`src/rtl/dma_pkg.sv`:
```
// rtl/dma_pkg.sv - shared types, constants and MRRS decode for the DMA read request scheduler
package dma_pkg;

    typedef enum logic [1:0] {
        ST_IDLE  = 2'd0,
        ST_CALC  = 2'd1,
        ST_ISSUE = 2'd2,
        ST_WAIT  = 2'd3
    } dma_state_e;

    localparam int PAGE_BYTES = 4096;
    localparam int MAX_REQ_DW = 1024;
    localparam int TAG_W      = 8;

    // Codes above 5 saturate at the 4 KB request size.
    function automatic logic [10:0] mrrs_to_dw(input logic [2:0] code);
        logic [10:0] dw;
        case (code)
            3'd0:    dw = 11'd32;
            3'd1:    dw = 11'd64;
            3'd2:    dw = 11'd128;
            3'd3:    dw = 11'd256;
            3'd4:    dw = 11'd512;
            default: dw = 11'(MAX_REQ_DW);
        endcase
        return dw;
    endfunction

endpackage

```
`src/rtl/dma_rd_req_sched_if.sv`:
```
// rtl/dma_rd_req_sched_if.sv - MRd request handshake and completion feedback bundle
interface dma_rd_req_sched_if;
    import dma_pkg::*;

    logic             req_valid;
    logic             req_ready;
    logic [31:0]      req_addr;
    logic [9:0]       req_len;
    logic [TAG_W-1:0] req_tag;
    logic             cpl_done;
    logic [TAG_W-1:0] cpl_tag;

    modport master (
        output req_valid, req_addr, req_len, req_tag,
        input  req_ready, cpl_done, cpl_tag
    );

    modport slave (
        input  req_valid, req_addr, req_len, req_tag,
        output req_ready, cpl_done, cpl_tag
    );

endinterface

```
`src/rtl/dma_tag_pool.sv`:
```
// rtl/dma_tag_pool.sv - busy bitmap of outstanding read tags with lowest-free selection
module dma_tag_pool
    import dma_pkg::*;
#(
    parameter int P_TAG_NUM = 4
) (
    input  logic             i_clk,
    input  logic             i_rst_n,
    input  logic             alloc,
    input  logic [TAG_W-1:0] alloc_idx,
    input  logic             free,
    input  logic [TAG_W-1:0] free_tag,
    input  logic             flush,
    output logic             free_any,
    output logic [TAG_W-1:0] free_idx,
    output logic             all_free,
    output logic             freed
);

    logic [P_TAG_NUM-1:0] busy_q;
    logic [P_TAG_NUM-1:0] busy_d;
    logic [P_TAG_NUM-1:0] free_mask;
    logic [P_TAG_NUM-1:0] alloc_mask;

    // Out-of-range or idle tags produce no free_mask bit and are thus ignored.
    always_comb begin
        free_mask  = '0;
        alloc_mask = '0;
        for (int i = 0; i < P_TAG_NUM; i++) begin
            free_mask[i]  = free && (free_tag == TAG_W'(i)) && busy_q[i];
            alloc_mask[i] = alloc && (alloc_idx == TAG_W'(i));
        end
    end

    // Alloc is ORed after the free so a same-tag collision leaves the tag busy.
    always_comb begin
        busy_d = flush ? '0 : ((busy_q & ~free_mask) | alloc_mask);
    end

    always_comb begin
        free_any = 1'b0;
        free_idx = '0;
        for (int i = P_TAG_NUM - 1; i >= 0; i--) begin
            if (!busy_q[i]) begin
                free_any = 1'b1;
                free_idx = TAG_W'(i);
            end
        end
    end

    // Reflects this cycle's completion so the drain can finish without an extra cycle.
    assign all_free = ((busy_q & ~free_mask) == '0);
    assign freed    = |free_mask;

    always_ff @(posedge i_clk) begin
        if (!i_rst_n) begin
            busy_q <= '0;
        end else begin
            busy_q <= busy_d;
        end
    end

endmodule

```
`src/rtl/dma_rd_req_sched.sv`:
```
// rtl/dma_rd_req_sched.sv - splits a DMA read into MRRS/4KB-bounded MRd requests; watchdog under DMA_RD_TIMEOUT_EN
module dma_rd_req_sched
    import dma_pkg::*;
#(
    parameter int P_TAG_NUM = 4,
    parameter int P_TIMEOUT = 65535
) (
    input  logic                       i_clk,
    input  logic                       i_rst_n,
    input  logic [2:0]                 cfg_max_read_request_size,
    input  logic                       dma_start,
    input  logic [31:0]                dma_addr,
    input  logic [21:0]                dma_len_dw,
    output logic                       dma_busy,
    output logic                       dma_done,
    output logic                       o_timeout,
    dma_rd_req_sched_if.master         req_if
);

    dma_state_e       state_q, state_d;
    logic [31:0]      cur_addr_q, cur_addr_d;
    logic [21:0]      rem_dw_q, rem_dw_d;
    logic [10:0]      chunk_q, chunk_d;
    logic [31:0]      req_addr_q, req_addr_d;
    logic [9:0]       req_len_q, req_len_d;
    logic [TAG_W-1:0] req_tag_q, req_tag_d;
    logic             done_q, done_d;

    logic [10:0]      mrrs_dw;
    logic [10:0]      boundary_dw;
    logic [10:0]      min_rem_mrrs;
    logic [10:0]      chunk;
    logic             hs;
    logic             flush;
    logic             wd_fire;

    logic             free_any;
    logic [TAG_W-1:0] free_idx;
    logic             all_free;
    logic             freed;

    dma_tag_pool #(
        .P_TAG_NUM (P_TAG_NUM)
    ) u_tag_pool (
        .i_clk     (i_clk),
        .i_rst_n   (i_rst_n),
        .alloc     (hs),
        .alloc_idx (req_tag_q),
        .free      (req_if.cpl_done),
        .free_tag  (req_if.cpl_tag),
        .flush     (flush),
        .free_any  (free_any),
        .free_idx  (free_idx),
        .all_free  (all_free),
        .freed     (freed)
    );

    assign hs = (state_q == ST_ISSUE) && req_if.req_ready;

    always_comb begin
        mrrs_dw      = mrrs_to_dw(cfg_max_read_request_size);
        boundary_dw  = 11'((13'(PAGE_BYTES) - {1'b0, cur_addr_q[11:0]}) >> 2);
        min_rem_mrrs = (rem_dw_q < {11'b0, mrrs_dw}) ? rem_dw_q[10:0] : mrrs_dw;
        chunk        = (min_rem_mrrs < boundary_dw) ? min_rem_mrrs : boundary_dw;
    end

    always_comb begin
        state_d    = state_q;
        cur_addr_d = cur_addr_q;
        rem_dw_d   = rem_dw_q;
        chunk_d    = chunk_q;
        req_addr_d = req_addr_q;
        req_len_d  = req_len_q;
        req_tag_d  = req_tag_q;
        done_d     = 1'b0;
        flush      = 1'b0;

        case (state_q)
            ST_IDLE: begin
                if (dma_start) begin
                    cur_addr_d = dma_addr & 32'hFFFF_FFFC;
                    rem_dw_d   = dma_len_dw;
                    state_d    = ST_CALC;
                end
            end
            ST_CALC: begin
                if (rem_dw_q == '0) begin
                    state_d = ST_WAIT;
                end else if (free_any) begin
                    chunk_d    = chunk;
                    req_addr_d = cur_addr_q;
                    req_len_d  = chunk[9:0];
                    req_tag_d  = free_idx;
                    state_d    = ST_ISSUE;
                end
            end
            ST_ISSUE: begin
                if (req_if.req_ready) begin
                    cur_addr_d = cur_addr_q + {19'b0, chunk_q, 2'b00};
                    rem_dw_d   = rem_dw_q - {11'b0, chunk_q};
                    state_d    = ST_CALC;
                end
            end
            ST_WAIT: begin
                if (all_free) begin
                    done_d  = 1'b1;
                    state_d = ST_IDLE;
                end
            end
            default: state_d = ST_IDLE;
        endcase

        // Watchdog abort overrides normal progress and suppresses dma_done.
        if (wd_fire) begin
            flush   = 1'b1;
            done_d  = 1'b0;
            state_d = ST_IDLE;
        end
    end

`ifdef DMA_RD_TIMEOUT_EN
    logic [31:0] wd_cnt_q, wd_cnt_d;
    logic        timeout_q, timeout_d;
    logic        wd_run;

    assign wd_run  = (state_q != ST_IDLE) && !freed && !hs && !all_free;
    assign wd_fire = wd_run && ((wd_cnt_q + 32'd1) == 32'(P_TIMEOUT));

    always_comb begin
        wd_cnt_d  = wd_cnt_q;
        timeout_d = timeout_q;
        if ((state_q == ST_IDLE) || freed || hs) begin
            wd_cnt_d = '0;
        end else if (wd_run) begin
            wd_cnt_d = wd_cnt_q + 32'd1;
        end
        if ((state_q == ST_IDLE) && dma_start) begin
            timeout_d = 1'b0;
        end
        if (wd_fire) begin
            timeout_d = 1'b1;
        end
    end

    always_ff @(posedge i_clk) begin
        if (!i_rst_n) begin
            wd_cnt_q  <= '0;
            timeout_q <= 1'b0;
        end else begin
            wd_cnt_q  <= wd_cnt_d;
            timeout_q <= timeout_d;
        end
    end

    assign o_timeout = timeout_q;
`else
    assign wd_fire   = 1'b0;
    assign o_timeout = 1'b0;
`endif

    always_ff @(posedge i_clk) begin
        if (!i_rst_n) begin
            state_q    <= ST_IDLE;
            cur_addr_q <= '0;
            rem_dw_q   <= '0;
            chunk_q    <= '0;
            req_addr_q <= '0;
            req_len_q  <= '0;
            req_tag_q  <= '0;
            done_q     <= 1'b0;
        end else begin
            state_q    <= state_d;
            cur_addr_q <= cur_addr_d;
            rem_dw_q   <= rem_dw_d;
            chunk_q    <= chunk_d;
            req_addr_q <= req_addr_d;
            req_len_q  <= req_len_d;
            req_tag_q  <= req_tag_d;
            done_q     <= done_d;
        end
    end

    assign dma_busy         = (state_q != ST_IDLE);
    assign dma_done         = done_q;
    assign req_if.req_valid = (state_q == ST_ISSUE);
    assign req_if.req_addr  = req_addr_q;
    assign req_if.req_len   = req_len_q;
    assign req_if.req_tag   = req_tag_q;

endmodule

```
`src/flat_wrapper.sv`:
```
// flat-port wrapper written by rule: the top's interface ports become plain ports
module dma_rd_req_sched_flat import dma_pkg::*;
#(
    parameter int P_TAG_NUM = 4,
    parameter int P_TIMEOUT = 65535
)
  (i_clk, i_rst_n, cfg_max_read_request_size, dma_start, dma_addr, dma_len_dw, dma_busy, dma_done, o_timeout, req_if_req_valid, req_if_req_addr, req_if_req_len, req_if_req_tag, req_if_req_ready, req_if_cpl_done, req_if_cpl_tag);
  dma_rd_req_sched_if req_if_i ();
  input  logic i_clk;
  input  logic i_rst_n;
  input  logic [2:0] cfg_max_read_request_size;
  input  logic dma_start;
  input  logic [31:0] dma_addr;
  input  logic [21:0] dma_len_dw;
  output logic dma_busy;
  output logic dma_done;
  output logic o_timeout;
  output wire logic [$bits(req_if_i.req_valid)-1:0] req_if_req_valid;
  output wire logic [$bits(req_if_i.req_addr)-1:0] req_if_req_addr;
  output wire logic [$bits(req_if_i.req_len)-1:0] req_if_req_len;
  output wire logic [$bits(req_if_i.req_tag)-1:0] req_if_req_tag;
  input wire logic [$bits(req_if_i.req_ready)-1:0] req_if_req_ready;
  input wire logic [$bits(req_if_i.cpl_done)-1:0] req_if_cpl_done;
  input wire logic [$bits(req_if_i.cpl_tag)-1:0] req_if_cpl_tag;
  assign req_if_req_valid = req_if_i.req_valid;
  assign req_if_req_addr = req_if_i.req_addr;
  assign req_if_req_len = req_if_i.req_len;
  assign req_if_req_tag = req_if_i.req_tag;
  assign req_if_i.req_ready = req_if_req_ready;
  assign req_if_i.cpl_done = req_if_cpl_done;
  assign req_if_i.cpl_tag = req_if_cpl_tag;
  dma_rd_req_sched #(.P_TAG_NUM(P_TAG_NUM), .P_TIMEOUT(P_TIMEOUT)) u_core (.i_clk(i_clk), .i_rst_n(i_rst_n), .cfg_max_read_request_size(cfg_max_read_request_size), .dma_start(dma_start), .dma_addr(dma_addr), .dma_len_dw(dma_len_dw), .dma_busy(dma_busy), .dma_done(dma_done), .o_timeout(o_timeout), .req_if(req_if_i));
endmodule
```
`config.mk`:
```
export PLATFORM = asap7
export DESIGN_NAME = dma_rd_req_sched_flat
export DESIGN_NICKNAME = d
export VERILOG_FILES = /design/src/rtl/dma_pkg.sv /design/src/rtl/dma_rd_req_sched_if.sv /design/src/rtl/dma_tag_pool.sv /design/src/rtl/dma_rd_req_sched.sv /design/src/flat_wrapper.sv
export SDC_FILE = /design/constraint.sdc
export NUM_CORES = 1
export LEC_CHECK = 0
export BUFFER_PORTS_ARGS = -buffer_cell BUFx3_ASAP7_75t_R
export CORE_UTILIZATION = 45
export CORNER = BC
export CTS_CLUSTER_DIAMETER = 25
export DETAILED_ROUTE_END_ITERATION = 12
export PLACE_DENSITY = 0.69
export SLEW_MARGIN = 10
export SYNTH_ARGS = -nofsm -noshare
export SYNTH_HDL_FRONTEND = slang
export SYNTH_SLANG_ARGS = --single-unit
```
`constraint.sdc`:
```
# times in ps, capacitances in fF
create_clock -name i_clk -period 390 [get_ports i_clk]
set_input_delay 78 -clock i_clk [delete_from_list [all_inputs] [get_ports i_clk]]
set_output_delay 78 -clock i_clk [all_outputs]
set_load 5 [all_outputs]
```
`asap7_excerpts/config.mk`:
```
# Excerpt of asap7/config.mk
# The design's config.mk overrides what is set with ?=.
export DONT_USE_CELLS          = *x1p*_ASAP7* *xp*_ASAP7*
export DONT_USE_CELLS          += SDF* ICG*
export MIN_ROUTING_LAYER       ?= M2
export MIN_CLK_ROUTING_LAYER   ?= M4
export MAX_ROUTING_LAYER       ?= M7
```
`asap7_excerpts/tech.lef`:
```
# Excerpt of asap7/lef/asap7_tech_1x_201209.lef
LAYER M2
  TYPE ROUTING ;
  DIRECTION HORIZONTAL ;
  WIDTH 0.018 ;
  PITCH 0.045 0.036 ;
END M2
LAYER M3
  TYPE ROUTING ;
  DIRECTION VERTICAL ;
  PITCH 0.036 ;
  WIDTH 0.018 ;
END M3
LAYER M4
  TYPE ROUTING ;
  DIRECTION HORIZONTAL ;
  PITCH 0.048 ;
  WIDTH 0.024 ;
END M4
LAYER M5
  TYPE ROUTING ;
  DIRECTION VERTICAL ;
  PITCH 0.048 ;
  WIDTH 0.024 ;
END M5
LAYER M6
  TYPE ROUTING ;
  DIRECTION HORIZONTAL ;
  PITCH 0.064 ;
  WIDTH 0.032 ;
END M6
LAYER M7
  TYPE ROUTING ;
  DIRECTION VERTICAL ;
  PITCH 0.064 ;
  WIDTH 0.032 ;
  TYPE ROUTING ;
  DIRECTION VERTICAL ;
END M7
# Excerpt of asap7/lef/asap7sc7p5t_28_R_1x_220121a.lef
SITE asap7sc7p5t
  CLASS CORE ;
  SIZE 0.054 BY 0.270 ;
END asap7sc7p5t
```
`asap7_excerpts/setRC.tcl`:
```
# Excerpt of asap7/setRC.tcl
# kohm/um and fF/um, for estimates until the routed wires are extracted.
set_layer_rc -layer M2 -resistance 4.62311E-02 -capacitance 1.84542E-01
set_layer_rc -layer M3 -resistance 3.63251E-02 -capacitance 1.53955E-01
set_layer_rc -layer M4 -resistance 2.03083E-02 -capacitance 1.89434E-01
set_layer_rc -layer M5 -resistance 1.93005E-02 -capacitance 1.71593E-01
set_layer_rc -layer M6 -resistance 1.18619E-02 -capacitance 1.76146E-01
set_layer_rc -layer M7 -resistance 1.25311E-02 -capacitance 1.47030E-01
set_wire_rc -signal -resistance 3.23151E-02 -capacitance 1.73323E-01
set_wire_rc -clock -resistance 5.13971E-02 -capacitance 1.44549E-01
```
`asap7_excerpts/cells.lib`:
```
/* Excerpt of the cell library that the flow read, with its values unchanged. It holds, for a
   selection of cell families, the type with the most instances after synthesis of the first run. It
   also covers part of the worst setup path after synthesis of the first run. Some of that path's
   arcs have their delay table, in full. All files have the units and conditions of the first.
   Everything else is left out. */
/* asap7/lib/NLDM/asap7sc7p5t_AO_RVT_FF_nldm_211120.lib.gz */
library (asap7sc7p5t_AO_RVT_FF_nldm_211120) {
  delay_model : table_lookup;
  capacitive_load_unit (1,ff);
  leakage_power_unit : "1pW";
  time_unit : "1ps";
  voltage_unit : "1V";
  nom_temperature : 0;
  nom_voltage : 0.77;
  operating_conditions (PVT_0P77V_0C) {
    process : 1;
    temperature : 0;
    voltage : 0.77;
  }
  lu_table_template (delay_template_7x7_x1) {
    variable_1 : input_net_transition;
    variable_2 : total_output_net_capacitance;
  }
  cell (AO21x1_ASAP7_75t_R) {
    area : 0.08748;
    leakage_power () {
      value : 82.0151;
    }
    pin (Y) {
      direction : output;
      function : "(A1 * A2) + (B)";
      max_capacitance : 46.08;
      timing () {
        related_pin : "A1";
        timing_sense : positive_unate;
        timing_type : combinational;
        cell_rise (delay_template_7x7_x1) {
          index_1 ("5, 10, 20, 40, 80, 160, 320");
          index_2 ("0.72, 1.44, 2.88, 5.76, 11.52, 23.04, 46.08");
          values ( \
            "12.3055, 14.5756, 18.6417, 26.3407, 41.4758, 71.6442, 131.91", \
            "13.1817, 15.4555, 19.5162, 27.1924, 42.3259, 72.4991, 132.773", \
            "14.6324, 16.9478, 21.0517, 28.7675, 43.9163, 74.0792, 134.357", \
            "16.6418, 18.9863, 23.1403, 30.9362, 46.1613, 76.3499, 136.627", \
            "19.4189, 21.8306, 26.0481, 33.8641, 49.1102, 79.3977, 139.703", \
            "22.4473, 25.0522, 29.416, 37.2563, 52.5083, 82.8766, 143.398", \
            "24.9463, 27.905, 32.6417, 40.7703, 56.2426, 86.6612, 147.136" \
          );
        }
      }
    }
    pin (A1) {
      direction : input;
      capacitance : 0.620008;
    }
    pin (A2) {
      direction : input;
      capacitance : 0.634173;
    }
    pin (B) {
      direction : input;
      capacitance : 0.634463;
    }
  }
}
/* asap7/lib/NLDM/asap7sc7p5t_INVBUF_RVT_FF_nldm_220122.lib.gz */
library (asap7sc7p5t_INVBUF_RVT_FF_nldm_211120) {
  cell (BUFx2_ASAP7_75t_R) {
    area : 0.0729;
    leakage_power () {
      value : 86.9786;
    }
    pin (Y) {
      direction : output;
      function : "A";
      max_capacitance : 92.16;
    }
    pin (A) {
      direction : input;
      capacitance : 0.577042;
    }
  }
  cell (INVx1_ASAP7_75t_R) {
    area : 0.04374;
    leakage_power () {
      value : 32.6162;
    }
    pin (Y) {
      direction : output;
      function : "!A";
      max_capacitance : 46.08;
    }
    pin (A) {
      direction : input;
      capacitance : 0.683716;
    }
  }
}
/* asap7/lib/NLDM/asap7sc7p5t_OA_RVT_FF_nldm_211120.lib.gz */
library (asap7sc7p5t_OA_RVT_FF_nldm_211120) {
  lu_table_template (delay_template_7x7_x1) {
    variable_1 : input_net_transition;
    variable_2 : total_output_net_capacitance;
  }
  cell (OA31x2_ASAP7_75t_R) {
    area : 0.2187;
    pin (Y) {
      direction : output;
      function : "(A1 * B1) + (A2 * B1) + (A3 * B1)";
      max_capacitance : 92.16;
      timing () {
        related_pin : "A1";
        timing_sense : positive_unate;
        timing_type : combinational;
        cell_fall (delay_template_7x7_x1) {
          index_1 ("5, 10, 20, 40, 80, 160, 320");
          index_2 ("1.44, 2.88, 5.76, 11.52, 23.04, 46.08, 92.16");
          values ( \
            "17.2466, 19.7762, 23.9598, 31.2385, 44.8923, 71.6939, 125.142", \
            "18.1706, 20.693, 24.8834, 32.1738, 45.8317, 72.6422, 126.089", \
            "19.7821, 22.313, 26.4907, 33.7924, 47.4501, 74.2303, 127.674", \
            "22.1453, 24.7553, 28.9957, 36.3615, 50.0199, 76.812, 130.25", \
            "25.3712, 28.1527, 32.5925, 40.1396, 53.9649, 80.9261, 134.337", \
            "29.7904, 32.7458, 37.4639, 45.2702, 59.2165, 86.0547, 139.771", \
            "34.8636, 38.2161, 43.4114, 51.69, 66.1028, 93.2623, 146.582" \
          );
        }
      }
    }
    pin (A1) {
      direction : input;
      capacitance : 0.976859;
    }
    pin (A2) {
      direction : input;
      capacitance : 0.981166;
    }
    pin (A3) {
      direction : input;
      capacitance : 1.15869;
    }
    pin (B1) {
      direction : input;
      capacitance : 0.556164;
    }
  }
}
/* asap7/lib/NLDM/asap7sc7p5t_SIMPLE_RVT_FF_nldm_211120.lib.gz */
library (asap7sc7p5t_SIMPLE_RVT_FF_nldm_250407) {
  lu_table_template (delay_template_7x7) {
    variable_1 : input_net_transition;
    variable_2 : total_output_net_capacitance;
  }
  cell (OR3x2_ASAP7_75t_R) {
    area : 0.10206;
    pin (Y) {
      direction : output;
      function : "(A) + (B) + (C)";
      max_capacitance : 92.16;
      timing () {
        related_pin : "B";
        timing_sense : positive_unate;
        timing_type : combinational;
        cell_fall (delay_template_7x7) {
          index_1 ("5, 10, 20, 40, 80, 160, 320");
          index_2 ("1.44, 2.88, 5.76, 11.52, 23.04, 46.08, 92.16");
          values ( \
            "23.9023, 26.8267, 31.5432, 39.4717, 53.6361, 80.7003, 134.334", \
            "24.965, 27.8852, 32.607, 40.5387, 54.7085, 81.7863, 135.418", \
            "27.2098, 30.1221, 34.8466, 42.7785, 56.9524, 84.0419, 137.67", \
            "31.377, 34.3458, 39.1263, 47.0778, 61.2802, 88.3873, 141.991", \
            "37.87, 40.9262, 45.8467, 53.9963, 68.4202, 95.6369, 149.232", \
            "48.1023, 51.3454, 56.4928, 64.7899, 79.3269, 106.657, 160.408", \
            "64.4479, 68.0027, 73.5497, 82.2485, 97.0238, 124.364, 178.1" \
          );
        }
      }
    }
    pin (A) {
      direction : input;
      capacitance : 0.654571;
    }
    pin (B) {
      direction : input;
      capacitance : 0.613134;
    }
    pin (C) {
      direction : input;
      capacitance : 0.643408;
    }
  }
}
/* asap7/lib/NLDM/asap7sc7p5t_SEQ_RVT_FF_nldm_220123.lib */
library (asap7sc7p5t_SEQ_RVT_FF_nldm_220123) {
  cell (DFFHQNx1_ASAP7_75t_R) {
    area : 0.2916;
    leakage_power () {
      value : 150.698;
    }
    pin (QN) {
      direction : output;
      function : "IQN";
      max_capacitance : 46.08;
    }
    pin (CLK) {
      direction : input;
      capacitance : 0.52201;
    }
    pin (D) {
      direction : input;
      capacitance : 0.62135;
    }
    ff (IQN,IQNN) {
      clocked_on : "CLK";
      next_state : "!D";
    }
  }
}
```
# Cells and area after synthesis of the first run, for the excerpt's cell types
[synth_cell_usage]
columns = ["cell_type", "count", "area_um2"]
rows = [
  ["INVx1", 105, 4.593],
  ["DFFHQNx1", 102, 29.743],
  ["AO21x1", 77, 6.736],
  ["BUFx2", 75, 5.468],
  ["OA31x2", 12, 2.624],
  ["OR3x2", 2, 0.204],
  ["types not in the excerpt (46)", 534, 61.003],
  ["total", 907, 110.371],
]

# Cell delays on the worst setup path before layout of the first run
# No wires, ideal clock.
[synth_launch]
kind = "register -> register"
launch_clk_at_ps = 0.0
[synth_path_arcs]
columns = ["cell_type", "arc", "edges", "in_slew_ps", "fanout", "load_cap_fF", "arc_delay_ps", "t_out_ps"]
rows = [
  ["DFFHQNx1", "CLK to QN", "rise to fall", 0.0, 1, 0.58, 30.0, 30.0],
  ["BUFx2", "A to Y", "fall to fall", 12.0, 9, 6.73, 22.8, 52.8],
  ["INVx1", "A to Y", "fall to rise", 19.6, 2, 2.78, 15.6, 68.4],
  ["FAx1", "B to CON", "rise to fall", 20.7, 2, 1.76, 21.1, 89.5],
  ["INVx1", "A to Y", "fall to rise", 29.1, 1, 1.65, 14.1, 103.5],
  ["FAx1", "CI to CON", "rise to fall", 17.2, 2, 2.00, 20.0, 123.5],
  ["MAJx2", "C to Y", "fall to fall", 31.6, 1, 1.08, 24.9, 148.4],
  ["MAJx2", "C to Y", "fall to fall", 8.0, 2, 1.57, 20.5, 168.9],
  ["OA21x2", "A2 to Y", "fall to fall", 9.1, 2, 1.55, 18.2, 187.2],
  ["OA31x2", "A1 to Y", "fall to fall", 8.4, 5, 3.68, 21.6, 208.7],
  ["OR3x2", "B to Y", "fall to fall", 15.2, 7, 5.18, 32.8, 241.5],
  ["OR5x2", "D to Y", "fall to fall", 19.8, 6, 4.12, 46.9, 288.4],
  ["OR4x1", "B to Y", "fall to fall", 21.3, 4, 3.45, 36.2, 324.7],
  ["NAND2x1", "B to Y", "fall to rise", 23.5, 1, 0.62, 10.2, 334.9],
  ["AO21x1", "A1 to Y", "rise to rise", 13.8, 1, 0.61, 13.4, 348.3],
  ["AND4x2", "C to Y", "rise to rise", 7.3, 1, 0.62, 24.5, 372.7],
]
[synth_capture]
t_arrival_ps = 372.7
required_time_ps = 374.6
slack_ps = 1.9

==> key figures, run 1 <==
Outcome
  – Status: finished, final reports clean

Routing
  – Routed wire per std cell: 2.272 um
  – ANT nets after route: 0
  – First-pass iteration count of the detailed router: 4
  – Via count: 8488
  – DR iter-0 viols: 245
  – Vias per Instance: 7.823
  – DR DRC count: 0
  – Post-Route WL: 2.465 mm

Floorplan
  – Initial Util: 45.95%
  – Total core area: 240.2 um2
  – Die Y: 17.66 um
  – Die area: 311.9 um2
  – Std cell rows: 57
  – Io pins: 124
  – Die width: 17.66 um

Final layout
  – Fin nets: 1040
  – Post-route cell area: 120.6 um2
  – Share of cells above drive strength 1: 42.02%
  – N_diodes: 0
  – Area Overhead vs Synth: 9.273%
  – FILL cells: 1268
  – Non-filler cells in the finished layout: 1085

Setup path
  – Buf+Inv Stages, Crit Path: 3
  – Critical path fanouts, max: 8
  – CP top delay family: adder cells
  – CP most frequent cell: MAJx2
  – CP cell instances: INVx1 > AND2x2 > FAx1 > INVx1 > FAx1 > MAJx2 > MAJx2 > MAJx2 > MAJx2 > OAI21x1 > AO221x1 > AND3x1 > BUFx3 > AND4x1 > OA21x2
  – Worst EP required: 435 ps
  – Startpoint types: flip-flop
  – WS Path Type: flip-flop to flip-flop
  – Slowest cell on crit path: DFFHQNx1
  – WP data arrival: 423 ps
  – Critical Path End Type: flip-flop
  – CP max stage delay: 45 ps

Logic synthesis
  – Top FF cell, synth: DFFHQNx1
  – Post-synthesis compound-gate area fraction: 31.72%
  – Adder-Cell Fraction of Synth Area: 3.355%
  – Asr flop ratio synth: 0%
  – YS warnings: 1
  – Leading area contributor after synthesis: DFFHQNx1
  – Number of different library cells in the post-synthesis netlist: 52
  – #FFs+latches synth: 102
  – Simple-gate share of the synthesized area: 20.83%
  – Top-area cell type share of the netlist area: 26.95%
  – Xor and xnor area share after synthesis: 5.826%
  – Synthesized area: 110.4 um2
  – Sequential share of the synthesized area: 26.95%
  – Avg Synthesized Cell Area: 0.1217 um2
  – Largest family of logic cells by synthesized area: compound AO/OA/AOI/OAI gates
  – Top cells by area, synth: DFFHQNx1 (27%), OA211x2 (6.6%), AO21x1 (6.1%), BUFx2 (5.0%), NAND2x1 (4.5%)
  – Syn Inst Count: 907

Placement
  – Placed Area: 118.4 um2
  – Final HPWL DP: 1.788 mm
  – Gpl congestion: 0.5563
  – Buffers on Ports: 112
  – Dpl cells: 1069

Timing
  – Fin crit period: 378.8 ps
  – Final hold violations: 0
  – Final period util: 97.12%
  – Achievable Freq: 2.640 GHz
  – RSZ-0062 raised after global routing: false
  – Setup violators final: 0
  – Worst hold slack: 42.26 ps
  – Slew HR: 45.88%
  – Slew Viols, Final: 0
  – Worst-margin pin slew: 173.2 ps
  – Skew final: 4.813 ps
  – Setup TNS Final: 0 ps

Clock network
  – Root buffer cell: BUFx4
  – CTS tree: built
  – H-tree levels: 3
  – Clock Sinks: 102
  – Post-CTS Hold Fix Bufs: 0
  – Clk slew on worst S/H paths: 26 ps
  – Clock Path Buffers: 2
  – Clk Latency, worst-skew pair: 53 ps
  – Total CTS buffers: 9

Job
  – Max cap viols: 0

GRT
  – Total gr overflow: 0
  – Vias in the first global route: 7541
  – Pin count of the biggest net entering global routing: 79
  – First-pass GRT wire length: 3.791 mm
  – Global Route Usage Sum: 9.497%

Worst hold path
  – Min-delay worst type: input port to flip-flop

Pwr
  – Peak VDD IR: 4.288 mV
  – Total chip power: 1.828 mW
  – Pwr/cell area: 15160 mW/mm2
  – Leak: 78.26 nW
per-layer routing:
layer / track usage [%] / wire (um) / vias to the layer above / part of all wire (%)
M4: 2.203 / 287 / 66 / 12
M1: - / - / 3288 / -
M2: 24.77 / 1016 / 4566 / 41
M5: 2.135 / 60 / 0 / 2.4
M7: 0 / 0 / - / 0
M3: 17.41 / 1100 / 568 / 45
M6: 0 / 0 / 0 / 0
cell usage after synthesis, types with 5 or more instances:
cell type    n
NOR2x1      14
NAND2x1     57
BUFx2       75
AND3x1      38
BUFx3       12
AO32x1      18
XOR2x2       9
OA21x2      36
AND5x1      14
AOI21x1     15
OR4x1        9
AO21x1      77
MAJx2       22
AOI211x1    20
OR3x1       36
XNOR2x2     30
OA31x2      12
DFFHQNx1   102
AO221x1      5
AND2x2      36
AND4x1      12
AO22x1       5
BUFx4f       6
INVx1      105
OR2x2       13
OAI21x1     14
OA211x2     62
state kept, by name, summed over array words and instances (netlist names), 2 cells and up:
| register | count |
|---|---|
| u_core.state_q | 2 |
| u_core.req_if.req_len | 9 |
| u_core.req_if.req_tag | 2 |
| u_core.chunk_q | 2 |
| u_core.rem_dw_q | 22 |
| u_core.req_if.req_addr | 30 |
| u_core.cur_addr_q | 30 |
| u_core.u_tag_pool.busy_q | 4 |
worst paths after layout:
| check | slack, ps | to | cells after the start | from |
|---|---|---|---|---|
| setup / recovery | 11 | u_core.rem_dw_q[11]$_SDFFE_PN0P_ | 15 | u_core.req_if.req_len[0]$_SDFFE_PN0P_ |
| hold / removal | 42 | u_core.rem_dw_q[9]$_SDFFE_PN0P_ | 3 | dma_len_dw[9] |
| setup reg to reg | 11 | u_core.rem_dw_q[11]$_SDFFE_PN0P_ | 15 | u_core.req_if.req_len[0]$_SDFFE_PN0P_ |
| hold reg to reg | 46 | u_core.u_tag_pool.busy_q[3]$_SDFF_PN0_ | 2 | u_core.req_if.req_tag[1]$_SDFFE_PN0P_ |
where the power goes:
| group | internal [mW] | leakage [nW] | switching, mW |
|---|---|---|---|
| combinational | 0.482 | 60.2 | 0.509 |
| clock | 0.0771 | 1.48 | 0.172 |
| sequential | 0.507 | 16.6 | 0.0799 |
per-stage QoR:
stage               setup slack [ps]  util (%)
floorplan                      1.911         -
global placement               9.701     49.29
detailed placement             7.441     49.29
CTS                            8.082     50.21
global route                  0.4954     50.22
finish                         11.24     50.22
layout by cell type (no fill, tap or decap), types with 5 or more instances in the layout:
cell      synthesis  layout
AOI211x1         20      20
OR4x1             9       9
AO22x1            5       5
AOI21x1          15      15
AND2x2           36      36
TIELOx1           1       9
OA31x2           12      12
AO21x1           77      77
INVx1           105     104
DFFHQNx1        102     102
BUFx4             2       9
OR2x2            13      13
NAND2x1          57      55
AO221x1           5       5
XNOR2x2          30      30
OAI21x1          14      14
AND3x1           38      38
MAJx2            22      22
AND5x1           14      14
OR3x1            36      36
NOR2x1           14      14
XOR2x2            9       9
AO32x1           18      18
OA211x2          62      62
AND4x1           12      12
BUFx3            12     138
OA21x2           36      36
cell families after synthesis:
group,count (synthesis)
flops,102
fa+ha+maj,26
other cells,1
buf+inv,203
simple gates,247
xor+xnor,40
compound gates,288
what timing repair did:
item / in CTS / in global routing
setup buffers: 0 / 0
hold endpoints to repair: 0 / 0
resized for setup: 0 / 1
endpoints found under the setup margin: 0 / 2
worst reg2reg max path: cells and delay by family (launching register included):
family	cells	stage delay, ps
fa+ha+maj	6	138
simple gates	3	79
compound gates	3	58
buf+inv	3	51
flops	1	45
area by class of cell:
type | count | area [um2] | share of cell area [%]
inverters | 105 | 4.607 | 3.820
clock inverters | 7 | 1.298 | 1.076
clock buffers | 9 | 0.9185 | 0.7616
multi-input cells | 601 | 68.25 | 56.59
tie cells | 9 | 0.3937 | 0.3264
well taps | 114 | 3.324 | 2.756
repair buffers | 138 | 12.07 | 10.01
flip-flops and latches | 102 | 29.74 | 24.66
Power figures use the tool's default switching activity.
==> inputs of run 2 (changes only) <==
--- a/constraint.sdc
+++ b/constraint.sdc
@@ -3,3 +3,3 @@
 set_input_delay 78 -clock i_clk [delete_from_list [all_inputs] [get_ports i_clk]]
 set_output_delay 78 -clock i_clk [all_outputs]
-set_load 5 [all_outputs]
+set_load 2 [all_outputs]
==> key figures, run 2 (synthesized netlist as in run 1, its figures left out) <==
Outcome
  – Status: finished, final reports clean

Final layout
  – Fin nets: 1042
  – Area Overhead vs Synth: 10.14%
  – N_diodes: 0
  – Commonest cells after routing, fill and taps aside: BUFx3 (138), INVx1 (105), DFFHQNx1 (102)
  – Share of cells above drive strength 1: 42.03%
  – Most common cell after layout, fill and taps aside: BUFx3

Routing
  – DR DRC count: 0
  – ANT nets after route: 0
  – Routed wire per std cell: 2.244 um
  – Post-Route WL: 2.439 mm
  – Via count: 8347
  – DR iter-0 viols: 244
  – Vias per Instance: 7.679
  – First-pass iteration count of the detailed router: 5

Pwr
  – Pwr/cell area: 14800 mW/mm2
  – Peak VDD IR: 4.014 mV
  – Leak: 78.61 nW

Timing
  – Worst hold slack: 41.99 ps
  – Achievable Freq: 2.630 GHz
  – Worst-margin pin slew: 232.4 ps
  – Setup violators final: 0
  – Fin crit period: 380.2 ps
  – Final hold violations: 0
  – Setup TNS Final: 0 ps
  – Final period util: 97.49%
  – RSZ-0062 raised after global routing: false
  – Slew Viols, Final: 0
  – Slew HR: 27.37%
  – Skew final: 5.052 ps

Setup path
  – Crit Reg-Reg Startpoint: u_core.req_if.req_len[1]$_SDFFE_PN0P_
  – Startpoint types: flip-flop
  – Critical path fanouts, max: 6
  – Worst EP required: 434 ps
  – Critical Path Sink: u_core.cur_addr_q[31]$_SDFFE_PN0P_
  – Worst r2r path cells: 14
  – WS Path Type: flip-flop to flip-flop
  – RR Endpoint: u_core.cur_addr_q[31]$_SDFFE_PN0P_
  – CP Launch Point: u_core.req_if.req_len[1]$_SDFFE_PN0P_
  – R2R Setup Slk: 10 ps
  – WP data arrival: 424 ps
  – Critical Path End Type: flip-flop

Clock network
  – Clock Sinks: 102
  – CTS tree: built
  – Post-CTS Hold Fix Bufs: 0
  – H-tree levels: 3
  – Clk slew on worst S/H paths: 26 ps
  – Setup Fix Bufs, Post-CTS: 0
  – Total CTS buffers: 9
  – Clk Latency, worst-skew pair: 53 ps
  – Root buffer cell: BUFx4
  – Post-CTS Resized: 0
  – Clock Path Buffers: 2

Job
  – Max cap viols: 0

Worst hold path
  – Min-delay worst type: input port to flip-flop
  – Worst Hold Depth: 3
  – HP Start: dma_len_dw[9]

Placement
  – Buffers on Ports: 112
  – Final HPWL DP: 1.800 mm
  – Gpl congestion: 0.5598

Floorplan
  – Die width: 17.66 um
  – Initial Util: 45.95%
  – Die Y: 17.66 um
  – Total core area: 240.2 um2
  – Std cell rows: 57
  – Die area: 311.9 um2
  – Io pins: 124

GRT
  – Pin count of the biggest net entering global routing: 71
  – First-pass GRT wire length: 3.774 mm
  – Vias in the first global route: 7556
  – Total gr overflow: 0
  – Global Route Usage Sum: 9.404%
## run 2: worst min-delay path by stage
stage                                                   endpoint
final                            u_core.rem_dw_q[9]$_SDFFE_PN0P_
after global placement    u_core.u_tag_pool.busy_q[3]$_SDFF_PN0_
after global routing             u_core.rem_dw_q[9]$_SDFFE_PN0P_
after CTS                        u_core.rem_dw_q[9]$_SDFFE_PN0P_
after floorplan           u_core.u_tag_pool.busy_q[2]$_SDFF_PN0_
after detailed placement  u_core.u_tag_pool.busy_q[3]$_SDFF_PN0_
## run 2: routing by layer
metal  routed length [um]  global-route usage (%)  up-vias
M2                   1029                   24.12     4497
M6                      0                       0        0
M1                      -                       -     3292
M3                   1098                   17.60      485
M4                    241                   1.923       73
M5                     71                   2.332        0
M7                      0                       0        -
## run 2: report_power, final
| part | leakage [nW] | internal (mW) | switching, mW |
|---|---|---|---|
| clock | 1.51 | 0.0788 | 0.173 |
| sequential | 16.6 | 0.507 | 0.0798 |
| combinational | 60.5 | 0.485 | 0.474 |
## run 2: worst max-delay path, stage by stage (launching register included)
cell	delay, ps
DFFHQNx1	41
INVx1	20
FAx1	21
INVx1	14
FAx1	21
MAJx2	25
MAJx2	21
OA21x2	20
OA31x2	23
OR3x2	27
OR5x2	47
OR4x1	38
NAND2x1	11
AO21x1	14
AND4x2	25
## run 2: cell type report
type / count / area [um2]
Clock buffer: 9 / 0.9185
Clock inverter: 7 / 1.983
Fill cell: 1299 / 118.6
Inverter: 105 / 4.593
Multi-Input combinational cell: 601 / 68.25
Sequential cell: 102 / 29.74
Tap cell: 114 / 3.324
Tie cell: 9 / 0.3937
Timing Repair Buffer: 140 / 12.36
## run 2: metrics by stage
stage	cells	power [mW]	setup WS [ps]	util (%)	cell area (um2)
after floorplan	915	1.440	1.911	-	110.7
after global placement	1071	1.554	10.39	49.41	118.7
after detailed placement	1071	1.556	9.307	49.41	118.7
after CTS	1087	1.796	10.08	50.62	121.6
after global routing	1087	1.855	0.2790	50.62	121.6
final	1087	1.799	9.795	50.62	121.6
==> inputs of run 3 (changes only) <==
Settings changed: CORE_ASPECT_RATIO set to 2, REMOVE_ABC_BUFFERS set to 1.
==> key figures, run 3 (synthesized netlist as in run 1, its figures left out) <==
Outcome
  – Status: finished, final reports clean

Timing
  – Setup WS post-layout: 10.44 ps
  – Final period util: 97.32%
  – Setup TNS Final: 0 ps
  – Achievable Freq: 2.635 GHz
  – Worst hold slack: 49.65 ps
  – Skew final: 3.616 ps
  – Worst-margin pin slew: 195.2 ps
  – RSZ-0062 raised after global routing: false
  – Setup violators final: 0
  – Final hold violations: 0
  – Fin crit period: 379.6 ps
  – Slew HR: 39.00%
  – Slew Viols, Final: 0

Clock network
  – Root buffer cell: BUFx8
  – Setup Fix Bufs, Post-CTS: 0
  – CTS tree: built
  – Clk Latency, worst-skew pair: 45 ps
  – Post-CTS Hold Fix Bufs: 0
  – Clk slew on worst S/H paths: 16 ps
  – Total CTS buffers: 9
  – H-tree levels: 3
  – Clock Path Buffers: 2
  – Clock Sinks: 102
  – Post-CTS Resized: 0

Placement
  – Placed Area: 121.2 um2
  – Dpl cells: 1131
  – Pre-CTS setup slack: 9.650 ps
  – Buffers on Ports: 112
  – Final HPWL DP: 2.006 mm
  – Gpl congestion: 0.5793

GRT
  – First-pass GRT wire length: 4.137 mm
  – Total gr overflow: 0
  – Global Route Usage Sum: 10.40%
  – Vias in the first global route: 8183
  – Pin count of the biggest net entering global routing: 71

Final layout
  – FILL cells: 1329
  – Sequential cell area: 29.74 um2
  – Area Overhead vs Synth: 12.31%
  – N_diodes: 0
  – Most common cell after layout, fill and taps aside: BUFx3
  – Non-filler cells in the finished layout: 1147
  – Fin util: 51.45%
  – Fin nets: 1054
  – Commonest cells after routing, fill and taps aside: BUFx3 (148), INVx1 (105), DFFHQNx1 (102)
  – Share of cells above drive strength 1: 42.74%
  – Post-route cell area: 124.0 um2
  – Multi-input gate area: 68.25 um2

Pwr
  – Peak VDD IR: 9.073 mV
  – Pwr/cell area: 15260 mW/mm2
  – Leak: 80.48 nW
  – Total chip power: 1.891 mW

Worst hold path
  – Worst Hold Depth: 2
  – HP Start: u_core.req_if.req_tag[1]$_SDFFE_PN0P_
  – Min-delay worst type: flip-flop to flip-flop

Floorplan
  – Die area: 315.7 um2
  – Initial Util: 45.81%
  – Die Y: 24.15 um
  – Io pins: 124
  – Total core area: 240.9 um2
  – Std cell rows: 81
  – Die width: 13.07 um

Setup path
  – Worst EP required: 431 ps
  – Crit Reg-Reg Startpoint: u_core.req_if.req_len[0]$_SDFFE_PN0P_
  – Critical path fanouts, max: 6
  – Startpoint types: flip-flop
  – WP data arrival: 421 ps
  – Worst r2r path cells: 14
  – Critical Path End Type: flip-flop
  – WS Path Type: flip-flop to flip-flop
  – CP Launch Point: u_core.req_if.req_len[0]$_SDFFE_PN0P_

Routing
  – Vias per Instance: 7.384
  – First-pass iteration count of the detailed router: 4
  – ANT nets after route: 0
  – DR DRC count: 0
  – Post-Route WL: 2.698 mm
  – Via count: 8469
  – Routed wire per std cell: 2.352 um
  – DR iter-0 viols: 211

Job
  – Max cap viols: 0
[run 3: cell count changes in the layout (fill, tap and decap cells not counted)]
| cell | delta |
|---|---|
| BUFx2 | +3 |
| BUFx24 | +1 |
| CKINVDCx5p33 | -1 |
| INVx8 | -1 |
| CKINVDCx8 | -1 |
| BUFx6f | +2 |
| INVx6 | -1 |
| BUFx4 | -9 |
| BUFx3 | +10 |
| CKINVDCx6p67 | -1 |
| BUFx8 | +9 |
| CKINVDCx9p33 | -1 |
| INVx3 | +1 |
| INVx5 | +1 |
[run 3: power breakdown]
part	total, mW	internal (mW)	switching [mW]
logic	0.997	0.503	0.494
clock network	0.305	0.154	0.151
registers	0.589	0.510	0.0788
[run 3: area by class of cell]
type | count | area share, %
clock buffer | 13 | 1.800
clock inverter | 3 | 0.3999
inverter | 105 | 3.705
multi-input combinational | 601 | 55.06
sequential | 102 | 23.99
tap | 162 | 3.811
tie | 9 | 0.3176
timing repair buffer | 152 | 10.92
[run 3: per-layer routing]
layer	wire length, um	GRT usage [%]	share of wire (%)
M7	0	0	0
M6	0	0	0
M5	104	3.240	3.9
M4	199	2.317	7.4
M3	1531	24.41	57
M2	863	19.75	32
[run 3: worst max-delay path: stages (launching register included)]
cell	delay [ps]
DFFHQNx1	43
NOR2x1	15
FAx1	18
INVx1	13
FAx1	20
MAJx2	25
MAJx2	22
OA21x2	20
OA31x2	23
OR3x2	27
OR5x2	46
OR4x1	40
OR4x1	29
AO21x1	15
AND4x2	14
[run 3: final timing paths]
| kind | endpoint | slack, ps |
|---|---|---|
| hold reg to reg | u_core.u_tag_pool.busy_q[2]$_SDFF_PN0_ | 50 |
| setup / recovery | u_core.cur_addr_q[31]$_SDFFE_PN0P_ | 10 |
| setup reg to reg | u_core.cur_addr_q[31]$_SDFFE_PN0P_ | 10 |
| hold / removal | u_core.u_tag_pool.busy_q[2]$_SDFF_PN0_ | 50 |
